`src/rtl/display_pkg.sv`:
```
// Shared constants, FSM state encoding and the hex-to-segment table for the
// 7-segment output display driver.
package display_pkg;

    localparam logic [6:0] SEG_OFF = 7'h7F;
    localparam logic [3:0] AN_OFF  = 4'hF;

    typedef enum logic {
        BLANK = 1'b0,
        SCAN  = 1'b1
    } state_e;

    // Active-low pattern, bit order {g,f,e,d,c,b,a}
    function automatic logic [6:0] hex2seg(input logic [3:0] h);
        logic [6:0] s;
        case (h)
            4'h0:    s = 7'h40;
            4'h1:    s = 7'h79;
            4'h2:    s = 7'h24;
            4'h3:    s = 7'h30;
            4'h4:    s = 7'h19;
            4'h5:    s = 7'h12;
            4'h6:    s = 7'h02;
            4'h7:    s = 7'h78;
            4'h8:    s = 7'h00;
            4'h9:    s = 7'h10;
            4'hA:    s = 7'h08;
            4'hB:    s = 7'h03;
            4'hC:    s = 7'h46;
            4'hD:    s = 7'h21;
            4'hE:    s = 7'h06;
            default: s = 7'h0E;
        endcase
        return s;
    endfunction

endpackage

```
`src/rtl/display_if.sv`:
```
// Bus between the processor write-back Output port and the display driver.
interface display_if;
    logic [15:0] data_in;
    logic        hold;
    logic [6:0]  seg;
    logic [3:0]  an;
    logic        frame_sync;

    modport master (output data_in, hold, input seg, an, frame_sync);
    modport slave  (input data_in, hold, output seg, an, frame_sync);
endinterface

```
`src/rtl/hex_to_seg.sv`:
```
// Combinational 4-bit hex digit to active-low 7-segment pattern.
module hex_to_seg
    import display_pkg::*;
(
    input  logic [3:0] nib_i,
    output logic [6:0] seg_o
);
    assign seg_o = hex2seg(nib_i);
endmodule

```
`src/rtl/output_display_driver.sv`:
```
// Time-multiplexed 4-digit hex display of the processor Output bus, latched once per frame.
// Optional leading-zero blanking: define SEG_LZ_BLANK_EN.
module output_display_driver
    import display_pkg::*;
#(
    parameter int REFRESH_DIV  = 100000,
    parameter int BLANK_CYCLES = 16
) (
    input  logic     clk,
    input  logic     reset,
    display_if.slave bus
);
    localparam int PW = $clog2(REFRESH_DIV);
    localparam int BW = $clog2(BLANK_CYCLES + 1);
    localparam logic [PW-1:0] PRE_LAST   = PW'(REFRESH_DIV - 1);
    localparam logic [BW-1:0] BLANK_LAST = BW'(BLANK_CYCLES - 1);

    logic [PW-1:0] pre_q, pre_d;
    logic          tick;
    state_e        state_q, state_d;
    logic [1:0]    digit_q, digit_d;
    logic [BW-1:0] bcnt_q, bcnt_d;
    logic [15:0]   shown_q, shown_d;
    logic [6:0]    seg_q, seg_d;
    logic [3:0]    an_q, an_d;
    logic          fs_q, fs_d;
    logic [3:0]    nib;
    logic [6:0]    nib_seg;
    logic          lz;

    assign tick = (pre_q == PRE_LAST);
    assign pre_d = tick ? '0 : pre_q + 1'b1;

    // Outputs are registered, so they are derived from the next-state values
    assign nib = shown_d[{digit_d, 2'b00} +: 4];

    hex_to_seg u_hex (
        .nib_i (nib),
        .seg_o (nib_seg)
    );

`ifdef SEG_LZ_BLANK_EN
    assign lz = ((digit_d == 2'd3) && (shown_d[15:12] == 4'h0)) ||
                ((digit_d == 2'd2) && (shown_d[15:8]  == 8'h00)) ||
                ((digit_d == 2'd1) && (shown_d[15:4]  == 12'h000));
`else
    assign lz = 1'b0;
`endif

    always_comb begin
        state_d = state_q;
        digit_d = digit_q;
        bcnt_d  = bcnt_q;
        shown_d = shown_q;
        fs_d    = 1'b0;
        case (state_q)
            BLANK: begin
                if (bcnt_q == BLANK_LAST) begin
                    state_d = SCAN;
                    // digit_q already holds the digit about to be lit
                    if ((digit_q == 2'd0) && !bus.hold) begin
                        shown_d = bus.data_in;
                        fs_d    = 1'b1;
                    end
                end else begin
                    bcnt_d = bcnt_q + 1'b1;
                end
            end
            default: begin
                if (tick) begin
                    digit_d = digit_q + 1'b1;
                    bcnt_d  = '0;
                    state_d = BLANK;
                end
            end
        endcase

        an_d  = AN_OFF;
        seg_d = SEG_OFF;
        if (state_d == SCAN) begin
            an_d  = ~(4'b0001 << digit_d);
            seg_d = lz ? SEG_OFF : nib_seg;
        end
    end

    always_ff @(posedge clk or negedge reset) begin
        if (!reset) begin
            pre_q   <= '0;
            state_q <= BLANK;
            digit_q <= 2'd0;
            bcnt_q  <= '0;
            shown_q <= 16'h0000;
            seg_q   <= SEG_OFF;
            an_q    <= AN_OFF;
            fs_q    <= 1'b0;
        end else begin
            pre_q   <= pre_d;
            state_q <= state_d;
            digit_q <= digit_d;
            bcnt_q  <= bcnt_d;
            shown_q <= shown_d;
            seg_q   <= seg_d;
            an_q    <= an_d;
            fs_q    <= fs_d;
        end
    end

    assign bus.seg        = seg_q;
    assign bus.an         = an_q;
    assign bus.frame_sync = fs_q;

    // The blank interval always ends well before the prescaler wraps
    assert property (@(posedge clk) disable iff (!reset) !(tick && (state_q == BLANK)));

endmodule

```
`src/flat_wrapper.sv`:
```
// flat-port wrapper written by rule: the top's interface ports become plain ports
module output_display_driver_flat import display_pkg::*;
#(
    parameter int REFRESH_DIV  = 100000,
    parameter int BLANK_CYCLES = 16
)
  (clk, reset, bus_data_in, bus_hold, bus_seg, bus_an, bus_frame_sync);
  display_if bus_i ();
  input  logic clk;
  input  logic reset;
  input wire logic [$bits(bus_i.data_in)-1:0] bus_data_in;
  input wire logic [$bits(bus_i.hold)-1:0] bus_hold;
  output wire logic [$bits(bus_i.seg)-1:0] bus_seg;
  output wire logic [$bits(bus_i.an)-1:0] bus_an;
  output wire logic [$bits(bus_i.frame_sync)-1:0] bus_frame_sync;
  assign bus_i.data_in = bus_data_in;
  assign bus_i.hold = bus_hold;
  assign bus_seg = bus_i.seg;
  assign bus_an = bus_i.an;
  assign bus_frame_sync = bus_i.frame_sync;
  output_display_driver #(.REFRESH_DIV(REFRESH_DIV), .BLANK_CYCLES(BLANK_CYCLES)) u_core (.clk(clk), .reset(reset), .bus(bus_i));
endmodule
```
`config.mk`:
```
export PLATFORM = asap7
export DESIGN_NAME = output_display_driver_flat
export DESIGN_NICKNAME = d
export VERILOG_FILES = /design/src/rtl/display_pkg.sv /design/src/rtl/display_if.sv /design/src/rtl/hex_to_seg.sv /design/src/rtl/output_display_driver.sv /design/src/flat_wrapper.sv
export SDC_FILE = /design/constraint.sdc
export NUM_CORES = 1
export LEC_CHECK = 0
export BUFFER_PORTS_ARGS = -buffer_cell BUFx2_ASAP7_75t_R
export CAP_MARGIN = 20
export CORE_UTILIZATION = 40
export CORNER = TC
export CTS_CLUSTER_SIZE = 20
export DETAILED_ROUTE_END_ITERATION = 10
export GPL_TIMING_DRIVEN = 0
export PLACE_DENSITY_LB_ADDON = 0.25
export RECOVER_POWER = 25
export SETUP_SLACK_MARGIN = 40.0
export SLEW_MARGIN = 20
export SYNTH_ARGS = -nofsm -noshare
export SYNTH_HDL_FRONTEND = slang
export SYNTH_HIERARCHICAL = 1
export SYNTH_MINIMUM_KEEP_SIZE = 0
export SYNTH_SLANG_ARGS = --single-unit
export TNS_END_PERCENT = 50
```
`constraint.sdc`:
```
# times in ps, capacitances in fF
create_clock -name clk -period 850 [get_ports clk]
set_input_delay 42.5 -clock clk [delete_from_list [all_inputs] [get_ports clk]]
set_output_delay 42.5 -clock clk [all_outputs]
set_load 1 [all_outputs]
```
-- Yosys cells after proc, flatten, opt, wreduce, memory -nomap -nowiden
Memory sizes are Yosys's and may differ from the RTL's.
Index checks and enable logic that the tools add are counted.
- register bits after elaboration: 53
- bits in read-only memories: 112
- input port bits: 19
- output and inout port bits: 12
- memories kept: 1
- add/subtract/negate cells: 3
- equality and inequality tests: 4
- shifts and indexed selects: 2
- multiplexer cells: 17
- bitwise operators: 1
- reductions and logical operators: 4
- memory list (name ; depth ; width ; read ports ; clocked after Yosys merged registers in ; write ports ; line ; RTL):
    (no name shown) ; 16 ; 7 ; 1 ; 0 ; 0 ; display_pkg.sv:16 ; case (h)
- operators with widths (kind ; number):
    $mux W16 ; 3
    $add A17 B1 Y17 const B ; 1
    $eq A17 B17 Y1 const B ; 1
    $mux W17 ; 1
    $shiftx A16 B5 Y4 ; 1
    $mux W5 ; 3
    $mux W7 ; 1
    $mux W1 ; 6
    $add A5 B1 Y5 const B ; 1
    $eq A5 B4 Y1 const B ; 1
    $mux W2 ; 2
    $mux W4 ; 1
    $ne A2 B1 Y1 const B ; 2
    $not A4 Y4 ; 1
    $shl A1 B2 Y4 const A ; 1
    $add A2 B1 Y2 const B ; 1
    $logic_not A2 Y1 ; 1
    $reduce_and A2 Y1 ; 1
    $logic_and A1 B1 Y1 ; 1
    $logic_not A1 Y1 ; 1

-- Longest topological paths before layout
Gate-level depths: netlist of run 1.
An unclocked memory read counts as a cell.
- word-level depth: 8
- mapped depth: 15
- depth with buffers taken out: 13

-- Hierarchy
The synthesis of run 1 kept the hierarchy.
- modules (own cells, without submodules) (module ; instances ; cells an instance ; area an instance (sq um)):
    output_display_driver ; 1 ; 220 ; 35.546
    hex_to_seg ; 1 ; 32 ; 3.149

-- Worst setup path before layout of run 1
OpenSTA, ideal clock, no wires.
- path type: register to register
- from: register u_core.pre_q[0]
- to: register u_core.seg_q[5], in the netlist u_core/bus.seg[5]
- setup time: 18.7 ps
- data arrival time: 470.4 ps
- data required time: 831.3 ps
- setup slack: 360.9 ps
- stages on the path, launching flop included: 16
- buffers on the path: 2
- clock period less this slack: 489.1 ps
- path through: DFFASRHQNx1 -> OR5x1 -> NOR2x1 -> AND5x1 -> XNOR2x2 -> INVx1 -> BUFx3 -> OA211x2 -> OR3x1 -> OA21x2 -> BUFx6f -> INVx1 -> AND2x2 -> AND3x1 -> AO21x1 -> OR2x2
- word-level cells in the longest chain between the ends: 6
- RTL lines (what ; line ; RTL):
    start, declared ; output_display_driver.sv:18 ; logic [PW-1:0] pre_q, pre_d;
    start signal, assigned ; output_display_driver.sv:97 ; pre_q <= pre_d;
    $eq A17 B17 Y1 ; output_display_driver.sv:31 ; assign tick = (pre_q == PRE_LAST);
    $mux W2 ; output_display_driver.sv:70 ; if (tick) begin
    $mux W2 ; output_display_driver.sv:56 ; case (state_q)
    via u_core.digit_d[0] ; output_display_driver.sv:21 ; logic [1:0] digit_q, digit_d;
    $shiftx A16 B5 Y4 ; output_display_driver.sv:35 ; assign nib = shown_d[{digit_d, 2'b00} +: 4];
    via u_core.nib[1] ; output_display_driver.sv:27 ; logic [3:0] nib;
    $mem_v2 Z16 W7 ; n/a ;
    via u_core.nib_seg[5] ; output_display_driver.sv:28 ; logic [6:0] nib_seg;
    $mux W7 ; output_display_driver.sv:80 ; if (state_d == SCAN) begin
    via u_core.seg_d[5] ; output_display_driver.sv:24 ; logic [6:0] seg_q, seg_d;
    end signal, assigned ; output_display_driver.sv:102 ; seg_q <= seg_d;
    end, declared ; output_display_driver.sv:24 ;
The timed path passes the listed nets, and every way through them passes these cells.
A chain may end at the register's enable or synchronous reset.

-- Worst setup path in the final report of run 1
Same ends and word-level chain as after synthesis.

==> results of run 1 <==
registers in the layout, summed over array words and instances (netlist names):
name,cells
u_core/pre_q,17
u_core/shown_q,16
u_core/bus.seg,7
u_core/bcnt_q,5
u_core/bus.an,4
u_core/digit_q,2
u_core/bus.frame_sync,1
u_core/state_q,1
logic make-up (layout without fill, tap and decap cells):
kind of cell	count (synthesis)	count (layout)
flops	53	53
buf+inv	38	93
fa+ha+maj	1	1
other cells	1	53
compound gates	59	59
simple gates	85	85
xor+xnor	15	15
layout by cell type (no fill, tap or decap), drive strengths merged, types with 2 or more instances in the layout:
cell type,instances
BUF,64
AND4,3
AND2,9
INV,29
OAI21,7
OR5,2
AO22,2
OA211,11
DFFASRHQN,53
XOR2,8
OA21,21
NOR2,12
OR3,19
OR2,11
AND3,7
XNOR2,7
AO21,15
NAND2,20
TIEHI,53
synth_stat cells:
| cell type | n | share of area [%] |
|---|---|---|
| NOR2x1 | 12 | 2.7 |
| BUFx6f | 1 | 0.38 |
| OA211x2 | 11 | 3.3 |
| OR2x2 | 11 | 2.5 |
| AND2x4 | 1 | 0.38 |
| INVx2 | 1 | 0.15 |
| MAJx2 | 1 | 0.34 |
| AOI21x1 | 1 | 0.30 |
| OR3x1 | 19 | 4.3 |
| BUFx3 | 2 | 0.45 |
| NOR3x1 | 1 | 0.41 |
| AND2x2 | 8 | 1.8 |
| INVx1 | 27 | 3.1 |
| INVx4 | 1 | 0.23 |
| AND5x1 | 1 | 0.30 |
| AO22x1 | 1 | 0.34 |
| DFFASRHQNx1 | 53 | 52 |
| XNOR2x1 | 1 | 0.45 |
| AND3x1 | 7 | 1.6 |
| BUFx2 | 6 | 1.1 |
| AO21x1 | 14 | 3.2 |
| AND4x1 | 3 | 0.79 |
| NAND2x1 | 20 | 4.5 |
| AO21x2 | 1 | 0.26 |
| TIEHIx1 | 1 | 0.11 |
| XOR2x2 | 8 | 3.3 |
| XNOR2x2 | 6 | 2.5 |
| OA21x2 | 21 | 5.5 |
| AO32x1 | 1 | 0.30 |
| OR5x1 | 2 | 0.60 |
| AO22x2 | 1 | 0.38 |
| OAI21x1 | 7 | 2.1 |
| AO221x1 | 1 | 0.38 |
final timing paths:
check | cells past startpoint | slack [ps] | start | end
worst max-delay path | 15 | 314 | u_core/pre_q[0] | u_core/bus.seg[5]
worst min-delay path | 2 | -1 | reset | u_core/pre_q[13]
worst max register to register | 15 | 314 | u_core/pre_q[0] | u_core/bus.seg[5]
worst min register to register | 0 | 58 | u_core/pre_q[0] | u_core/pre_q[0]
max in group asynchronous | 3 | 726 | reset | u_core/bus.seg[4]
min in group clk | 3 | 15 | bus_data_in[9] | u_core/shown_q[9]
per-layer routing:
metal  part of all wire [%]  vias up
M3                       47      109
M6                        0        0
M4                      8.4       16
M7                        0        -
M5                      3.0        0
M1                        -      993
M2                       41     1338
repair_timing:
action | 4_1_cts | 5_1_grt
resized for setup | 0 | 0
endpoints found under the hold margin | 15 | 15
hold buffers | 15 | 1
final cells by class:
| cell class | count | area, µm² |
|---|---|---|
| Buffer | 9 | 0.758 |
| Clock buffer | 7 | 0.612 |
| Fill cell | 536 | 47.8 |
| Inverter | 29 | 1.33 |
| Multi-Input combinational cell | 160 | 16.5 |
| Sequential cell | 53 | 20.1 |
| Tap cell | 72 | 2.10 |
| Tie cell | 53 | 2.32 |
| Timing Repair Buffer | 48 | 3.50 |
stage by stage:
stage / hold WS, ps / cells
after floorplan: 15.8 / 304
after CTS: 13.0 / 428
after detailed placement: 58.2 / 406
after global routing: -2.05 / 431
final: -1.16 / 431
after global placement: 57.6 / 406
report_power, final:
group | internal, mW | switching, mW | leakage (nW)
registers | 0.0551 | 0.000727 | 9.25
clock network | 0.0111 | 0.0209 | 0.648
logic | 0.00842 | 0.00797 | 24.8
total | 0.0747 | 0.0296 | 34.7
==> out/qor.csv, run 1 <==
metric,value,unit
cp.required,889,ps
fin_crit_sh,63.1,%
violations,hold timing,
hold_viol,3,
cts.sinks,53,
cp-start-kind,flop,
io_pins,31,
wirelength,597,µm
max_freq,1870,MHz
fin_setup_tns,0,ps
core_area,95.0,µm²
placed_area,45.3,µm²
path_common_cell,INVx1,
relSlewSlack,69.4,%
synth_compound_area_share,16.1,%
place_congestion,0.534,
die_w,11.8,µm
grt_first_pass_wirelength,1040,µm
worstHoldPathType,in -> async,
m3_length,283,µm
synthAdderAreaFrac,0.339,%
cpLargestDelayFamily,simple AND/OR/NAND/NOR gates,
final_area,47.2,µm²
use_m2,13.0,%
synth-seq-cells,53,
hold_ws,-1.16,ps
drtPass1Iterations,3,
yosys_warnings,34,
die_area,140,µm²
place_ws,325,ps
drive_gt1_share,37.6,%
drt_iter0_markers,65,
drt-m2-wl,245,µm
grt_pass1_vias,2381,
worst-setup-path-type,reg -> reg,
leakage,34.7,nW
synth-simple-area-share,19.9,%
synth_comb_area_leader,simple AND/OR/NAND/NOR gates,
numCtsBuffers,5,
crit_buf_inv,4,
diodes,0,
h-tree-depth,2,
setup-violations-final,0,
grt_setup_unrepaired,no,
num_rows,36,
clockBufferDepth,2,
synth.distinct_cells,33,
chipHeight,11.8,µm
syn_to_final_growth,21.9,%
io_buffers,30,
clock_tree.root_cell,BUFx2,
status,"finished, violations left",
yosysSeqAreaShare,51.9,%
cap_violations,0,
insertion_delay,57,ps
critPathMaxFanout,10,
synth_xor_area_share,6.25,%
cts_setup_buffers,0,
m4_usage,1.86,%
setup_ws,314,ps
overflow,0,
syn_inst,252,
worstPathCellList,OR5x1 -> NOR2x1 -> AND5x1 -> XNOR2x2 -> INVx1 -> BUFx3 -> OA211x2 -> OR3x1 -> OA21x2 -> BUFx6f -> INVx1 -> AND2x2 -> AND3x1 -> AO21x1 -> OR2x2,
routedWlPerCell,1.39,µm
antenna_left,0,
min_period,536,ps
crit_slowest_cell,DFFASRHQNx1,
fin_nets,378,
cts_tree,built,
m3_usage,11.1,%
syn-cell-area,38.7,µm²
p_total,104,µW
grt_max_degree,54,
worstSetupEndpointType,flop,
ir_drop,0.640,mV
max_stage_delay,84,ps
wl_m4,50,µm
synth_area_per_cell,0.154,µm²
drcViolationCount,0,
num_vias,2456,
viasPerCell,5.70,
grt_usage,5.63,%
hpwl,432,µm
post-route-util,49.7,%
maxSlewViolCount,0,
skew,7.14,ps
arrival,575,ps
power_density,2210,nW/µm²
initial_core_util,40.7,%
worstMarginPinSlew,98.0,ps
cts.clk_slew.worst_paths,43,ps
top_usage_layer,M2,
(Power assumes the default switching activity.)
==> run 2: changes to the inputs <==
clock period = 450 ps   (was 850 ps; I/O delays follow)
==> out/qor.csv, run 2 (synthesized netlist as in run 1, its figures left out) <==
metric,value,unit,change
violations,setup timing,,
leakage,41.1,nW,+19%
cp.required,490,ps,-399 ps
worstHoldPathType,in -> reg,,
io_pins,31,,unchanged
largest_reg_flops,17,,unchanged
place_congestion,0.538,,+0.73%
timing.rr.end,u_core/bus.seg[0],,
core_area,95.0,µm²,unchanged
final_area,51.2,µm²,+8.6%
placed_area,45.7,µm²,+0.93%
hpwl,436,µm,+1.1%
grt_max_degree,54,,unchanged
drcViolationCount,0,,unchanged
setup_ws,-8.79,ps,-323 ps
reg2reg_depth,13,,-2
drt_iter0_markers,55,,-15%
power_frac_comb,18.2,%,+2.5 points
cts_tree,built,,
ir_drop,1.48,mV,+130%
overflow,0,,unchanged
die_w,11.8,µm,unchanged
cp-start-kind,flop,,
p_total,204,µW,+95%
fin_crit_sh,102,%,+39 points
final_common_cell,BUFx2,,
hold_ws,13.9,ps,+15.0 ps
h-tree-depth,2,,unchanged
pwr-share-clk,30.1,%,-0.6 points
relSlewSlack,68.6,%,-0.81 points
arrival,499,ps,-76 ps
numCtsBuffers,5,,unchanged
antenna_left,0,,unchanged
seqPwrFrac,51.8,%,-1.8 points
grt_first_pass_wirelength,1050,µm,+1.1%
chipHeight,11.8,µm,unchanged
power_density,3980,nW/µm²,+80%
final_cell_mix,"78 x BUFx2, 53 x DFFASRHQNx1, 53 x TIEHIx1",,
p_int,145,µW,+95%
grt_setup_unrepaired,yes,,
critPathMaxFanout,8,,-2
worstMarginPinSlew,101,ps,+2.59 ps
insertion_delay,58,ps,about the same
hp-start,bus_data_in[9],,
worst-setup-path-type,reg -> reg,,
cap_violations,0,,unchanged
worstSetupEndpointType,flop,,
status,"finished, violations left",,
num_rows,36,,unchanged
clock_tree.root_cell,BUFx2,,
setup-violations-final,6,,+6
drive_gt1_share,46.0,%,+8.4 points
p_sw_share,28.6,%,+0.29 points
min_path_cells,4,,
initial_core_util,40.7,%,unchanged
cts.clk_slew.worst_paths,42,ps,about the same
place_ws,-50.6,ps,-375 ps
maxSlewViolCount,0,,unchanged
wirelength,641,µm,+7.4%
routedWlPerCell,1.36,µm,-2.0%
min_period,459,ps,-77.2 ps
viasPerCell,5.74,,+0.76%
max_freq,2180,MHz,+17%
regToRegSetupSlack,-9,ps,-323 ps
die_area,140,µm²,unchanged
skew,8.36,ps,+1.22 ps
grt_pass1_vias,2403,,+0.92%
io_buffers,30,,unchanged
switching_power,58.4,µW,+97%
whs_endpoint,u_core/shown_q[9],,
regMostFlops,u_core/pre_q,,
cts.sinks,53,,unchanged
r2r-start,u_core/pre_q[4],,
drtPass1Iterations,2,,-1
post-route-util,53.9,%,+4.3 points
fin_nets,419,,+11%
worstSetupStartpoint,u_core/pre_q[4],,
hold_viol,0,,-3
num_vias,2710,,+10%
syn_to_final_growth,32.4,%,
diodes,0,,unchanged
grt_usage,5.69,%,+0.054 points
clockBufferDepth,2,,unchanged
==> run 2: changes by cell type in the layout (fill, tap and decap cells not counted), sizes merged <==
| cell | delta |
|---|---|
| BUF | +41 |
==> run 2: what timing repair did <==
item / in CTS / in global routing
gates resized for setup: 6 / 4
setup buffers: 14 / 7
hold buffers: 31 / 4
setup endpoints to repair: 8 / 8
hold endpoints to repair: 16 / 20
pin swaps: 11 / 14
gates cloned: 0 / 1
==> run 2: layout make-up <==
class | count | area [µm²]
Fill cell | 533 | 43.8
Sequential cell | 53 | 20.1
Multi-Input combinational cell | 160 | 16.8
Timing Repair Buffer | 89 | 6.93
Tie cell | 53 | 2.32
Tap cell | 72 | 2.10
Inverter | 29 | 1.44
Buffer | 9 | 0.889
Clock buffer | 7 | 0.612
==> run 2: per-layer routing <==
layer	vias up	wire length (µm)	global-route usage [%]
M1	1075	-	-
M2	1481	261	13.6
M3	139	307	10.9
M4	15	59	1.98
M5	0	13	1.48
M6	0	0	0
M7	-	0	0
==> run 2: power by group through the flow <==
stage	sequential, mW	combinational, mW	clock (mW)
6_report	0.105	0.0370	0.0613
5_1_grt	0.106	0.0390	0.0661
4_1_cts	0.106	0.0350	0.0624
3_5_place_dp	0.109	0.0290	0
3_3_place_gp	0.109	0.0289	0
2_1_floorplan	0.109	0.0201	0
==> run 2: per-stage QoR <==
| stage | instances | setup TNS, ps |
|---|---|---|
| after floorplan | 304 | -139 |
| final | 472 | -35.4 |
| after global routing | 472 | -109 |
| after detailed placement | 406 | -332 |
| after CTS | 458 | -51.4 |
| after global placement | 406 | -323 |
==> run 2: how the worst max path moves through the flow <==
stage,end,slack [ps],cells after the start
2_1_floorplan,u_core/bus.seg[0],-23,14
3_3_place_gp,u_core/bus.seg[0],-49,14
3_5_place_dp,u_core/bus.seg[0],-51,14
4_1_cts,u_core/bus.seg[0],-11,13
5_1_grt,u_core/bus.seg[0],-19,13
6_report,u_core/bus.seg[0],-9,13
==> run 2: worst max-delay path, stage by stage, from the launching register on <==
cell         delay [ps]
DFFASRHQNx1          69
OR5x1                57
NOR2x1               19
AND5x2               37
XNOR2x2              47
BUFx6f               23
OA211x2              34
OR3x1                29
OA21x2               30
INVx4                14
AND2x4               21
AO32x1               25
AO21x2               17
OR2x2                18
==> run 3: changes to the inputs <==
BUFFER_PORTS_ARGS = -buffer_cell BUFx4_ASAP7_75t_R   (was -buffer_cell BUFx2_ASAP7_75t_R)
==> out/qor.csv, run 3 (synthesized netlist as in run 1, its figures left out) <==
metric,value,unit,change
status,"finished, violations left",,
violations,setup timing,,
m4_usage,1.92,%,-0.058 points
worstMarginPinSlew,256,ps,+155 ps
grt_setup_unrepaired,yes,,
num_vias,2656,,-2.0%
setup-violations-final,7,,+1
power_frac_comb,17.4,%,-0.8 points
final_cell_mix,"53 x DFFASRHQNx1, 53 x TIEHIx1, 44 x BUFx2",,
cts.clk_slew.worst_paths,47,ps,+5 ps
drt_iter0_markers,57,,+3.6%
chipHeight,11.8,µm,unchanged
final_area,51.8,µm²,+1.2%
routedWlPerCell,1.36,µm,-0.19%
grt_max_degree,50,,-7.4%
final_cell_count_no_fill,467,,-1.1%
critPathMaxFanout,7,,-1
numCtsBuffers,5,,unchanged
regMostFlops,u_core/pre_q,,
pwr-share-clk,34.4,%,+4.3 points
max_freq,2180,MHz,about the same
skew,6.11,ps,-2.25 ps
clock_tree.root_cell,BUFx2,,
arrival,502,ps,+3 ps
fin_setup_tns,-39.4,ps,-3.98 ps
cap_violations,0,,unchanged
reg2reg_depth,15,,+2
top_usage_layer,M2,,
die_area,140,µm²,unchanged
ir_drop,1.49,mV,+0.59%
diodes,0,,unchanged
drtPass1Iterations,3,,+1
switching_power,62.1,µW,+6.4%
power_density,4230,nW/µm²,+6.2%
maxSlewViolCount,0,,unchanged
hold_viol,0,,unchanged
p_sw_share,28.4,%,-0.29 points
clockBufferDepth,2,,unchanged
largest_reg_flops,17,,unchanged
drive_gt1_share,44.8,%,-1.2 points
cts.sinks,53,,unchanged
placed_area,46.6,µm²,+1.9%
setup_ws,-8.48,ps,+0.308 ps
grt_first_pass_wirelength,1080,µm,+2.1%
worstHoldPathType,in -> reg,,
syn_to_final_growth,33.9,%,
overflow,0,,unchanged
cp.required,494,ps,+3 ps
min_period,458,ps,-0.308 ps
worst-setup-path-type,reg -> reg,,
io_buffers,30,,unchanged
insertion_delay,59,ps,about the same
place_congestion,0.536,,-0.39%
placedCellCount,406,,unchanged
relSlewSlack,20.0,%,-49 points
worstSetupEndpointType,flop,,
use_m2,13.3,%,-0.25 points
grt_pass1_vias,2441,,+1.6%
leakage,42.9,nW,+4.3%
core_area,95.0,µm²,unchanged
fin_nets,413,,-1.4%
drcViolationCount,0,,unchanged
wl_m4,52,µm,-12%
m3_usage,11.3,%,+0.40 points
seqPwrFrac,48.2,%,-3.6 points
antenna_left,0,,unchanged
min_path_cells,3,,-1
num_rows,36,,unchanged
initial_core_util,40.7,%,unchanged
m3_length,305,µm,-0.65%
viasPerCell,5.69,,-0.94%
p_int,157,µW,+7.9%
cts_tree,built,,
cp-start-kind,flop,,
hpwl,423,µm,-3.0%
grt_usage,5.76,%,+0.074 points
h-tree-depth,2,,unchanged
place_ws,-51.4,ps,-0.717 ps
wirelength,633,µm,-1.2%
io_pins,31,,unchanged
drt-m2-wl,258,µm,-1.1%
die_w,11.8,µm,unchanged
fin_crit_sh,102,%,about the same
run 3: final timing paths:
kind,startpoint,endpoint,slack [ps]
min in group asynchronous,reset,u_core/pre_q[11],28
hold / removal,bus_data_in[2],u_core/shown_q[2],4
setup reg to reg,u_core/pre_q[4],u_core/bus.seg[5],-8
max in group asynchronous,reset,u_core/bus.seg[3],323
setup / recovery,u_core/pre_q[4],u_core/bus.seg[5],-8
hold reg to reg,u_core/shown_q[4],u_core/shown_q[4],65
run 3: critical path: stages, from the launching register on:
cell and delay [ps]:
DFFASRHQNx1 69, OR5x1 57, NOR2x1 20, AND5x2 41, XNOR2x2 33, INVx2 11, BUFx6f 19, OA211x2 35
OR3x1 30, OA21x2 19, BUFx6f 20, INVx4 8, AND2x4 19, AND3x1 25, AO21x1 16, OR2x2 18
run 3: cell type report:
class	instances	area, µm²
Buffer	9	0.889
Clock buffer	7	0.773
Clock inverter	1	0.0875
Fill cell	521	43.2
Inverter	29	1.43
Multi-Input combinational cell	160	16.8
Sequential cell	53	20.1
Tap cell	72	2.10
Tie cell	53	2.32
Timing Repair Buffer	83	7.30
run 3: power groups by stage:
| stage | sequential, mW | combinational, mW | clock, mW |
|---|---|---|---|
| 5_1_grt | 0.106 | 0.0401 | 0.0810 |
| 3_3_place_gp | 0.109 | 0.0315 | 0 |
| 6_report | 0.106 | 0.0381 | 0.0754 |
| 4_1_cts | 0.105 | 0.0357 | 0.0770 |
| 3_5_place_dp | 0.109 | 0.0316 | 0 |
| 2_1_floorplan | 0.109 | 0.0201 | 0 |
run 3: per-stage QoR:
| stage | hold WS, ps | total power [mW] | utilization [%] |
|---|---|---|---|
| 2_1_floorplan | -4.17 | 0.129 | - |
| 3_3_place_gp | 55.1 | 0.141 | 49.0 |
| 3_5_place_dp | 54.8 | 0.141 | 49.0 |
| 4_1_cts | 0.415 | 0.218 | 53.0 |
| 5_1_grt | 0.0134 | 0.227 | 54.5 |
| 6_report | 3.83 | 0.219 | 54.5 |
run 3: routing by layer:
layer | vias to the layer above | share of wire [%]
M1 | 1064 | -
M2 | 1452 | 41
M3 | 125 | 48
M4 | 15 | 8.2
M5 | 0 | 2.5
M6 | 0 | 0
M7 | - | 0
run 3: timing repair:
item	in CTS	in global routing
cloned	0	1
setup buffers	15	5
hold buffers	19	13
pin swaps	5	9
hold endpoints to repair	58	13
resized for setup	7	0
endpoints found under the setup margin	8	9
